**config.mk**
```make
export PLATFORM = ihp-sg13g2
export DESIGN_NAME = burst_serializer
export DESIGN_NICKNAME = d
export VERILOG_FILES = /design/src/rtl/burst_serializer.sv
export SDC_FILE = /design/constraint.sdc
export NUM_CORES = 1
export LEC_CHECK = 0
export ABC_AREA = 1
export BUFFER_PORTS_ARGS = -buffer_cell sg13g2_buf_4
export CAP_MARGIN = 30
export CORE_MARGIN = 18
export CORE_UTILIZATION = 42
export CTS_BUF_LIST = sg13g2_buf_16
export CTS_CLUSTER_DIAMETER = 50
export CTS_CLUSTER_SIZE = 4
export DETAILED_ROUTE_END_ITERATION = 8
export SYNTH_ARGS = -nofsm -noshare
export SYNTH_HDL_FRONTEND = slang
export SYNTH_SLANG_ARGS = --single-unit
export TNS_END_PERCENT = 20
```
**constraint.sdc**
```tcl
create_clock -name clk -period 2.5 [get_ports clk]
set_clock_uncertainty 0.1 [all_clocks]
set_input_delay 0.25 -clock clk [delete_from_list [all_inputs] [get_ports clk]]
set_output_delay 0.25 -clock clk [all_outputs]
set_load 0.02 [all_outputs]
```
**src/rtl/burst_serializer.sv**
```systemverilog
// rtl/burst_serializer.sv - parallel burst in, fixed latency, serial word-per-ce out
// Optional build macro: BURST_SERIALIZER_REVERSE_EN (emit words M-1 down to 0)
module burst_serializer #(
  parameter int INITIAL_LATENCY = 3,
  parameter int M               = 5,
  parameter int PRECISION       = 5
) (
  input  logic                            clk,
  input  logic                            clr_n,
  input  logic                            ce,
  input  logic                            load,
  input  logic [M-1:0][PRECISION-1:0]     data_in,
  output logic                            ready,
  output logic [PRECISION-1:0]            data_out,
  output logic                            data_valid,
  output logic                            burst_last,
  output logic                            burst_done
);

  localparam int MAXV = (INITIAL_LATENCY > M) ? INITIAL_LATENCY : M;
  localparam int CW   = $clog2(MAXV) + 1;
  localparam logic [CW-1:0] LAT_LAST = CW'(INITIAL_LATENCY - 1);
  localparam logic [CW-1:0] LAST_IDX = CW'(M - 1);
  localparam logic [CW-1:0] M_END    = CW'(M);
`ifdef BURST_SERIALIZER_REVERSE_EN
  localparam bit REVERSE = 1'b1;
`else
  localparam bit REVERSE = 1'b0;
`endif

  typedef enum logic [1:0] {IDLE, LATENCY, STREAMING} state_t;

  state_t                        state, state_nx;
  logic [CW-1:0]                 count, count_nx;
  logic [M-1:0][PRECISION-1:0]   buffer, buffer_nx;
  logic [PRECISION-1:0]          data_out_nx;
  logic                          data_valid_nx, burst_last_nx, burst_done_nx;
  logic [CW-1:0]                 idx;
  logic [PRECISION-1:0]          word;

  // Word select written as a compare loop so the index width never has to match the array
  always_comb begin
    idx  = REVERSE ? (LAST_IDX - count) : count;
    word = '0;
    for (int i = 0; i < M; i++) begin
      if (idx == CW'(i)) word = buffer[i];
    end
  end

  always_comb begin
    state_nx      = state;
    count_nx      = count;
    buffer_nx     = buffer;
    data_out_nx   = data_out;
    data_valid_nx = data_valid;
    burst_last_nx = burst_last;
    burst_done_nx = burst_done;
    case (state)
      IDLE: begin
        burst_done_nx = 1'b0;
        if (load) begin
          buffer_nx = data_in;
          count_nx  = '0;
          state_nx  = (INITIAL_LATENCY == 0) ? STREAMING : LATENCY;
        end
      end
      LATENCY: begin
        if (count == LAT_LAST) begin
          count_nx = '0;
          state_nx = STREAMING;
        end else begin
          count_nx = count + 1'b1;
        end
      end
      STREAMING: begin
        // One extra edge after the last word retires the burst
        if (count == M_END) begin
          state_nx      = IDLE;
          data_valid_nx = 1'b0;
          burst_last_nx = 1'b0;
          burst_done_nx = 1'b1;
        end else begin
          data_out_nx   = word;
          data_valid_nx = 1'b1;
          burst_last_nx = (count == LAST_IDX);
          count_nx      = count + 1'b1;
        end
      end
      default: state_nx = IDLE;
    endcase
  end

  always_ff @(posedge clk) begin
    if (!clr_n) begin
      state      <= IDLE;
      count      <= '0;
      buffer     <= '0;
      data_out   <= '0;
      data_valid <= 1'b0;
      burst_last <= 1'b0;
      burst_done <= 1'b0;
    end else if (ce) begin
      state      <= state_nx;
      count      <= count_nx;
      buffer     <= buffer_nx;
      data_out   <= data_out_nx;
      data_valid <= data_valid_nx;
      burst_last <= burst_last_nx;
      burst_done <= burst_done_nx;
    end
  end

  assign ready = (state == IDLE);

endmodule

```
Word-level counts from Yosys, hierarchy flattened. Cells that the tools add are included.

Register bits: 39. Latch bits: 0. RAM bits: 0. Bits in read-only memories: 0. Input port bits: 29. Logic and storage cells: 51. Memories: 0.

Add/sub/neg operators: 1. $mul: 0. Divide/modulo/power cells: 0. Magnitude comparators: 0. Equal/unequal tests: 11. Shift operators: 0. Mux-type cells: 17. Bitwise logic cells: 1. Reduce and logical (&&, ||, !) cells: 10.

Operators by type and width (count): 5-bit 2-to-1 mux (5); 4-bit 2-to-1 mux (3); 4-bit case mux with 3 select lines (1); 3-bit AND reduction (3); 4-bit by 2-bit equality test with 1-bit output (second input constant) (2); 4-bit by 3-bit equality test with 1-bit output (second input constant) (2); 2-bit inequality test (second input constant) (4); 4-bit AND reduction (2); 2-bit 2-to-1 mux (3); 2-bit case mux with 3 select lines (1); 4-bit by 1-bit adder with 4-bit output (second input constant) (1); 4-bit by 1-bit equality test with 1-bit output (second input constant) (1); 4-bit logical NOT (1); 1-bit 2-to-1 mux (3); 3-bit nonzero test (1); 2-bit by 1-bit equality test with 1-bit output (second input constant) (1); 2-bit equality test (second input constant) (1); 2-bit logical NOT (1); 1-bit case mux with 2 select lines (1); 2-bit AND reduction (1); 2-bit nonzero test (1); 1-bit inverter (1).

Depth between registers and ports, before layout. Gate-level depths: netlist (run 1).

Depth after elaboration: 6. Mapped depth: 9.

Worst setup path after synthesis (run 1). No wires, ideal clock.

Kind: register to register. Start point: register state[1]. End point: register buffer[0] (netlist name). Setup time: 123 ps. Arrival: 809 ps. Required time: 2277 ps. Path slack: 1468 ps. Stages on the path, launching flop included: 8. Clock period less this slack: 1032 ps. Cell sequence: dfrbpq_1 -> nor2_2 -> a21oi_2 -> nand2_2 -> buf_8 -> buf_8 -> o21ai_1 -> a21oi_1.

Cells in the longest elaborated chain, start to end: 2.

RTL lines: start, declared (line 33) `state_t state, state_nx;`; start signal, assigned (line 103) `state <= state_nx;`; 2-bit logical NOT; net ready (line 13) `output logic ready,`; 3-bit AND reduction (no source line); end signal, assigned (line 105) `buffer <= buffer_nx;`; end, declared (line 35) `logic [M-1:0][PRECISION-1:0] buffer, buffer_nx;`.

The timed path passes the listed nets, and every way through them passes these cells. A chain may end at the register's enable or synchronous reset.

Worst setup path after layout (run 1).
Start point: register state[1]. End point: register buffer[18] (netlist name).

Cells in the longest elaborated chain, start to end: 2.

RTL lines: 2-bit logical NOT (line 58) `case (state)`; 3-bit AND reduction (no source line).

Every way passes these cells.

==> results of run 1 <==
[logic make-up after synthesis]
kind of cell           count (synthesis)  synth area share
AO/OA/AOI/OAI                         84             0.214
AND/OR/NAND/NOR                       75             0.164
buffers and inverters                 53             0.105
flip-flops                            39             0.515
other                                  1           0.00196
[state kept, by name, summed over array words and instances, names as in the netlist]
register and flops:
state 2, buffer 25, burst_done 1, data_valid 1, burst_last 1, count 4
data_out 5
[metal layers]
metal	track usage	wire length (µm)	share of wire	up-vias
Metal1	-	-	-	976
Metal2	0.143	3430	0.54	680
Metal3	0.0895	2830	0.44	18
Metal4	0	114	0.018	0
Metal5	0	0	0	-
[worst max-delay path: cells and delay by family (launching register included)]
family,cells,cell delay (ns)
compound gates,3,0.28
flops,1,0.23
simple gates,2,0.23
buf+inv,3,0.48
[power by group through the flow]
stage / Clock, mW / Sequential (mW) / Combinational [mW]
after global placement: 0 / 0.957 / 0.181
after CTS: 0.734 / 0.953 / 0.183
final: 0.720 / 0.952 / 0.181
after floorplan: 0 / 0.956 / 0.128
after global routing: 0.758 / 0.957 / 0.206
after detailed placement: 0 / 0.958 / 0.182
[stage by stage]
step,power (mW),setup WS (ns),instance area (µm²),hold WS [ns]
global placement,1.14,1.07,4470,0.178
CTS,1.87,1.02,4880,0.166
detailed placement,1.14,1.02,4470,0.183
finish,1.85,1.05,4880,0.179
floorplan,1.08,1.47,3990,0.166
global route,1.92,0.894,4880,0.173
[Yosys cell counts]
master / instances / share of area
dfrbpq_1: 39 / 0.51
a21oi_2: 6 / 0.023
tiehi: 1 / 0.0020
a21oi_1: 37 / 0.090
inv_4: 2 / 0.0059
nand3_1: 7 / 0.017
buf_8: 4 / 0.025
inv_1: 39 / 0.057
buf_1: 4 / 0.0078
nand2_1: 34 / 0.067
nor2_1: 20 / 0.039
inv_2: 2 / 0.0039
nand2_2: 4 / 0.012
buf_2: 2 / 0.0049
nor2_2: 10 / 0.029
o21ai_1: 41 / 0.10
[layout make-up]
cell class | count | share of cell area
Sequential cell | 39 | 0.391
Inverter | 43 | 0.0509
Tie cell | 39 | 0.0579
Timing Repair Buffer | 49 | 0.128
Multi-Input combinational cell | 159 | 0.287
Clock inverter | 1 | 0.00111
Clock buffer | 9 | 0.0836
[final timing paths]
kind | slack, ns | end | cells after the start
worst max-delay path | 1.05 | buffer[18] | 8
worst max register to register | 1.05 | buffer[18] | 8
worst min register to register | 0.18 | buffer[15] | 2
worst min-delay path | 0.18 | buffer[9] | 3
==> flow_summary.toml, run 1 <==
[routing]
vias_per_cell = 4.94
wl_per_cell_um = 18.8
postRouteAntennaNets = 0
drtIter0Drc = 74
drc = 0
drt-pass1-iter-count = 4
routed_wl_mm = 6.38
vias = 1674

[synth]
netlist_area_um2 = 3710
ys_ff_latch = 39
syn_inst = 252
ys_seq_area_frac = 0.515
synthDistinctLibCells = 16
syn-mean-instance-area_um2 = 14.7
yosys_warnings = 1

[power]
p_switching_mw = 0.325
combPwrFrac = 0.098
p_seq_frac = 0.514
switching_share = 0.175
max-vdd-ir-drop_v = 0.00359
p_leak_nw = 250
power.density_nw_per_um2 = 379
cell_internal_pwr_mw = 1.53
p_clk_frac = 0.389

[timing]
slew_headroom = 0.915
hold_viol_final = 0
fmax_ghz = 0.689
slew_viol_final = 0
drv_fanout = 0
min_period_ns = 1.45
rsz0062_at_grt = "false"
setup_viol = 0
period_share = 0.581
tightestPinTransition_ns = 0.213
fin_setup_tns_ns = 0

[finish]
final_common_cell = "o21ai_1"
syn_to_final_growth_pct = 31.6
nets = 369
utilization = 0.575
seqCellArea_um2 = 1910
n_antenna_cell = 0
fillers = 502
layout_common_cells = "41 x o21ai_1, 40 x inv_1, 39 x dfrbpq_1, 39 x tiehi"
drive_gt1_frac = 0.209
stdcell_count = 339
multiInputGateArea_um2 = 1400

[global_route]
grt_pass1_vias = 1795
antenna_found_initial = 0
grt_use_total = 0.0564
grt_pass1_wl_mm = 10.6
gr-total-overflow = 0
grt_max_degree = 9

[floorplanning]
core_um2 = 8490
die_y_um = 130
taps = 0
start_util = 0.437
rows = 24
dieArea_um2 = 16900
boundaryPins = 38
chipWidth_um = 130

[cts]
cts_sinks = 39
clk_pin_slew_worst_paths_ns = 0.02
clockBufferDepth = 2
root_buffer = "buf_16"
cts_tree = "done"
cts.repair.resized = 0
post-cts-setup-buffers = 0
ctsHtreeMaxLevel = 3
numCtsBuffers = 9
hold_buffers = 0
clk_latency_ns = 0.16

[critical_path]
slowest_stage = "dfrbpq_1"
crit_fanout = 8
cp.required_ns = 2.43
cp_common_cell = "buf_1"
crit_start = "state[1]"
max_stage_delay_ns = 0.23
path_cells = "nor2_2 -> a21oi_2 -> nand2_2 -> buf_1 -> buf_1 -> buf_1 -> o21ai_1 -> a21oi_1"
start_kind = "flop"
rr_startpoint = "state[1]"
critical_path_arrival_ns = 1.38
path_class = "flop to flop"
critPathCaptureType = "flop"

[hold_path]
hold_path_startpoint = "clr_n"
hold_class = "input pin to flop"

[outcome]
outcome = "completed"

[placement]
port_buffers = 37
placed_cells = 329
globalplace.congestion = 0.488
hpwl_mm = 5.12

[job]
maxCapViolCount = 0
(Power assumes the default switching activity.)
==> run 2: changes to the inputs <==
--- a/config.mk
+++ b/config.mk
@@ -14,6 +14,7 @@
 export CTS_CLUSTER_DIAMETER = 50
 export CTS_CLUSTER_SIZE = 4
 export DETAILED_ROUTE_END_ITERATION = 8
+export PLACE_DENSITY = 0.66
 export SYNTH_ARGS = -nofsm -noshare
 export SYNTH_HDL_FRONTEND = slang
 export SYNTH_SLANG_ARGS = --single-unit
==> constraint.sdc (replaced) <==
create_clock -name clk -period 1.3 [get_ports clk]
set_clock_uncertainty 0.1 [all_clocks]
set_input_delay 0.13 -clock clk [delete_from_list [all_inputs] [get_ports clk]]
set_output_delay 0.13 -clock clk [all_outputs]
set_load 0.02 [all_outputs]
==> flow_summary.toml, run 2 (synthesis results as in run 1) <==
[outcome]
outcome = "completed"

[critical_path]
start_kind = "flop"
critical_path_arrival_ns = 1.14
path_cells = "nor2_2 -> a21oi_2 -> nand2_2 -> buf_4 -> buf_1 -> o21ai_1 -> a21oi_1"
critPathCaptureType = "flop"
rr_startpoint = "state[1]"
r2r_cells = 7
crit_fanout = 8
crit_start = "state[1]"
cp.required_ns = 1.24
max_stage_delay_ns = 0.25
reg2reg_slack_ns = 0.10
slowest_stage = "dfrbpq_1"
path_class = "flop to flop"

[power]
max-vdd-ir-drop_v = 0.00672
power.density_nw_per_um2 = 726
fin_total_pwr_mw = 3.58
p_leak_nw = 256

[finish]
top_regs = "buffer: 25 flops, data_out: 5 flops, count: 4 flops"
syn_to_final_growth_pct = 32.8
largest_register_ff_count = 25
n_antenna_cell = 0
nets = 372
fillers = 464
multiInputGateArea_um2 = 1400
top_register = "buffer"
stdcell_count = 342
final_common_cell = "o21ai_1"
layout_common_cells = "41 x o21ai_1, 40 x inv_1, 39 x dfrbpq_1, 39 x tiehi, 39 x buf_4"
seqCellArea_um2 = 1910
drive_gt1_frac = 0.222
fin_area_um2 = 4930

[global_route]
antenna_found_initial = 0
use_metal2 = 0.155
gr-total-overflow = 0
grt_pass1_wl_mm = 11.0
grt_max_degree = 9
grt_use_total = 0.0585
grt_pass1_vias = 1804
metal3_usage = 0.0875
grt-busiest-layer = "Metal2"
use_metal4 = 0

[routing]
routed_wl_mm = 6.72
drt-pass1-iter-count = 4
wl_per_cell_um = 19.6
drtIter0Drc = 112
vias = 1758
postRouteAntennaNets = 0
drc = 0
vias_per_cell = 5.14

[floorplanning]
start_util = 0.437
dieArea_um2 = 16900
chipWidth_um = 130
die_y_um = 130
rows = 24
core_um2 = 8490
boundaryPins = 38
taps = 0

[timing]
fmax_ghz = 0.834
slew_viol_final = 0
min_period_ns = 1.20
slew_headroom = 0.928
period_share = 0.923
tightestPinTransition_ns = 0.180
drv_fanout = 0
fin_setup_tns_ns = 0
rsz0062_at_grt = "false"
setup_viol = 0
hold_viol_final = 0

[job]
maxCapViolCount = 0

[hold_path]
hold_path_startpoint = "clr_n"
hold_class = "input pin to flop"
hold_depth = 3

[cts]
post-cts-setup-buffers = 0
cts_tree = "done"
clk_pin_slew_worst_paths_ns = 0.02
clk_latency_ns = 0.16
clockBufferDepth = 2
cts_sinks = 39
numCtsBuffers = 9
root_buffer = "buf_16"
ctsHtreeMaxLevel = 3
hold_buffers = 0

[placement]
placed_cell_area_um2 = 4510
hpwl_mm = 5.30
globalplace.congestion = 0.495
port_buffers = 37
placed_cells = 332
run 2: layout make-up:
class | instances | share of cell area
Timing Repair Buffer | 52 | 0.136
Tie cell | 39 | 0.0575
Clock inverter | 1 | 0.00110
Inverter | 43 | 0.0505
Multi-Input combinational cell | 159 | 0.285
Sequential cell | 39 | 0.388
Clock buffer | 9 | 0.0829
run 2: path summary, 6_finish.rpt:
kind	to
setup / recovery	buffer[14]
setup reg to reg	buffer[14]
hold / removal	buffer[14]
hold reg to reg	buffer[21]
run 2: power by group:
group	internal [mW]	switching, mW
Sequential	1.79	0.0386
Combinational	0.150	0.214
Clock	1.01	0.378
run 2: per-layer routing:
metal	wire [µm]	share of wire
Metal2	3740	0.56
Metal4	70	0.010
Metal3	2900	0.43
Metal5	0	0
run 2: worst max-delay path: cells and delay by family, from the launching register on:
| kind | cells | cell delay (ns) |
|---|---|---|
| buffers and inverters | 2 | 0.24 |
| AO/OA/AOI/OAI | 3 | 0.29 |
| flip-flops | 1 | 0.25 |
| AND/OR/NAND/NOR | 2 | 0.19 |
run 2: stage by stage:
stage / util / hold slack (ns) / setup slack (ns)
detailed placement: 0.531 / 0.178 / 0.0791
finish: 0.580 / 0.0475 / 0.101
global placement: 0.531 / 0.180 / 0.0963
CTS: 0.579 / 0.0369 / 0.0681
global route: 0.580 / 0.0440 / 0.00130
floorplan: - / 0.166 / 0.268
run 2: what timing repair did:
item,CTS,global route
resized for setup,0,3
endpoints found under the setup margin,0,12
hold endpoints to repair,0,0
==> run 3: changes to the inputs <==
==> constraint.sdc (replaced) <==
create_clock -name clk -period 1.3 [get_ports clk]
set_clock_uncertainty 0.1 [all_clocks]
set_input_delay 0.195 -clock clk [delete_from_list [all_inputs] [get_ports clk]]
set_output_delay 0.195 -clock clk [all_outputs]
set_load 0.02 [all_outputs]
==> flow_summary.toml, run 3 (synthesis results as in run 1) <==
[timing]
tightestPinTransition_ns = 0.187
slew_headroom = 0.926
setup_viol = 0
setup_slack_ns = 0.107
hold_viol_final = 0
period_share = 0.918
fmax_ghz = 0.838
rsz0062_at_grt = "false"
fin_setup_tns_ns = 0
slew_viol_final = 0
drv_fanout = 0
min_period_ns = 1.19

[critical_path]
r2r_cells = 7
critPathCaptureType = "flop"
reg2reg_to = "buffer[10]"
path_cells = "nor2_2 -> a21oi_2 -> nand2_2 -> buf_2 -> buf_1 -> o21ai_1 -> a21oi_1"
critical_path_arrival_ns = 1.13
crit_fanout = 8
reg2reg_slack_ns = 0.11
rr_startpoint = "state[1]"
max_stage_delay_ns = 0.24
start_kind = "flop"
cp.required_ns = 1.24
slowest_stage = "dfrbpq_1"
path_class = "flop to flop"

[routing]
vias = 1717
drt-pass1-iter-count = 4
postRouteAntennaNets = 0
wl_per_cell_um = 19.3
vias_per_cell = 5.01
routed_wl_mm = 6.60
drtIter0Drc = 114
drc = 0

[job]
maxCapViolCount = 0

[global_route]
grt_pass1_wl_mm = 10.8
gr-total-overflow = 0
grt_pass1_vias = 1816
antenna_found_initial = 0
grt_use_total = 0.0579
grt_max_degree = 9

[hold_path]
hold_class = "input pin to flop"
hold_depth = 3
min_to = "buffer[1]"
hold_path_startpoint = "clr_n"

[power]
power.density_nw_per_um2 = 726
p_leak_nw = 250
max-vdd-ir-drop_v = 0.00590
fin_total_pwr_mw = 3.57

[cts]
clockBufferDepth = 2
cts.repair.resized = 0
post-cts-setup-buffers = 0
numCtsBuffers = 9
cts_sinks = 39
clk_pin_slew_worst_paths_ns = 0.02
clk_latency_ns = 0.16
ctsHtreeMaxLevel = 3
hold_buffers = 0
root_buffer = "buf_16"
cts_tree = "done"

[floorplanning]
rows = 24
taps = 0
core_um2 = 8490
start_util = 0.437
dieArea_um2 = 16900
chipWidth_um = 130
die_y_um = 130
boundaryPins = 38

[finish]
nets = 373
fin_area_um2 = 4920
syn_to_final_growth_pct = 32.5
drive_gt1_frac = 0.213
largest_register_ff_count = 25
top_register = "buffer"
n_antenna_cell = 0
final_common_cell = "o21ai_1"
layout_common_cells = "41 x o21ai_1, 40 x inv_1, 39 x dfrbpq_1, 39 x tiehi"
top_regs = "buffer: 25 flops, data_out: 5 flops, count: 4 flops"

[placement]
hpwl_mm = 5.22
placed_cell_area_um2 = 4500
globalplace.congestion = 0.488
dp_slack_ns = 0.0961
port_buffers = 37

[outcome]
outcome = "completed"
==> run 3: cell count changes in the layout (fill, tap and decap cells not counted) <==
cell / before / now
buf_1: 9 / 13
buf_4: 39 / 37
buf_2: 4 / 3
==> run 3: final cells by class <==
cell class	instances	area [µm²]
flip-flops and latches	39	1910
repair buffers	53	659
fillers	487	3570
tie cells	39	283
clock buffers	9	408
clock inverters	1	5.44
multi-input cells	159	1400
inverters	43	249
==> run 3: where the power goes <==
group          total [mW]  switching, mW  internal, mW
logic               0.358          0.212         0.146
clock network        1.38          0.375          1.01
registers            1.83         0.0384          1.79
total                3.57          0.625          2.94
==> run 3: how the worst max path moves through the flow <==
stage	to	depth (start not counted)	start	slack, ns
2_1_floorplan	buffer[0]	7	state[1]	0.27
3_3_place_gp	buffer[10]	8	ce	0.14
3_5_place_dp	buffer[10]	7	state[1]	0.1
4_1_cts	buffer[10]	7	state[1]	0.09
5_1_grt	buffer[10]	7	state[1]	0.002
6_report	buffer[10]	7	state[1]	0.11
==> run 3: per-layer routing <==
metal | track usage | up-vias | wire length, µm
Metal5 | 0 | - | 0
Metal4 | 0 | 0 | 66
Metal3 | 0.0870 | 16 | 2760
Metal2 | 0.153 | 716 | 3780
Metal1 | - | 985 | -
==> run 3: stage by stage <==
stage	cells	hold WS, ns	util
after floorplan	290	0.166	-
final	343	0.119	0.579
after global placement	333	0.177	0.530
after global routing	343	0.124	0.579
after CTS	343	0.108	0.579
after detailed placement	333	0.180	0.530
==> run 3: critical path, delay by kind of cell (launching register included) <==
family                 cells  cell delay (ns)
AOI/OAI and AO/OA          3             0.30
buffers and inverters      2             0.25
DFF                        1             0.24
and+or+nand+nor            2             0.16
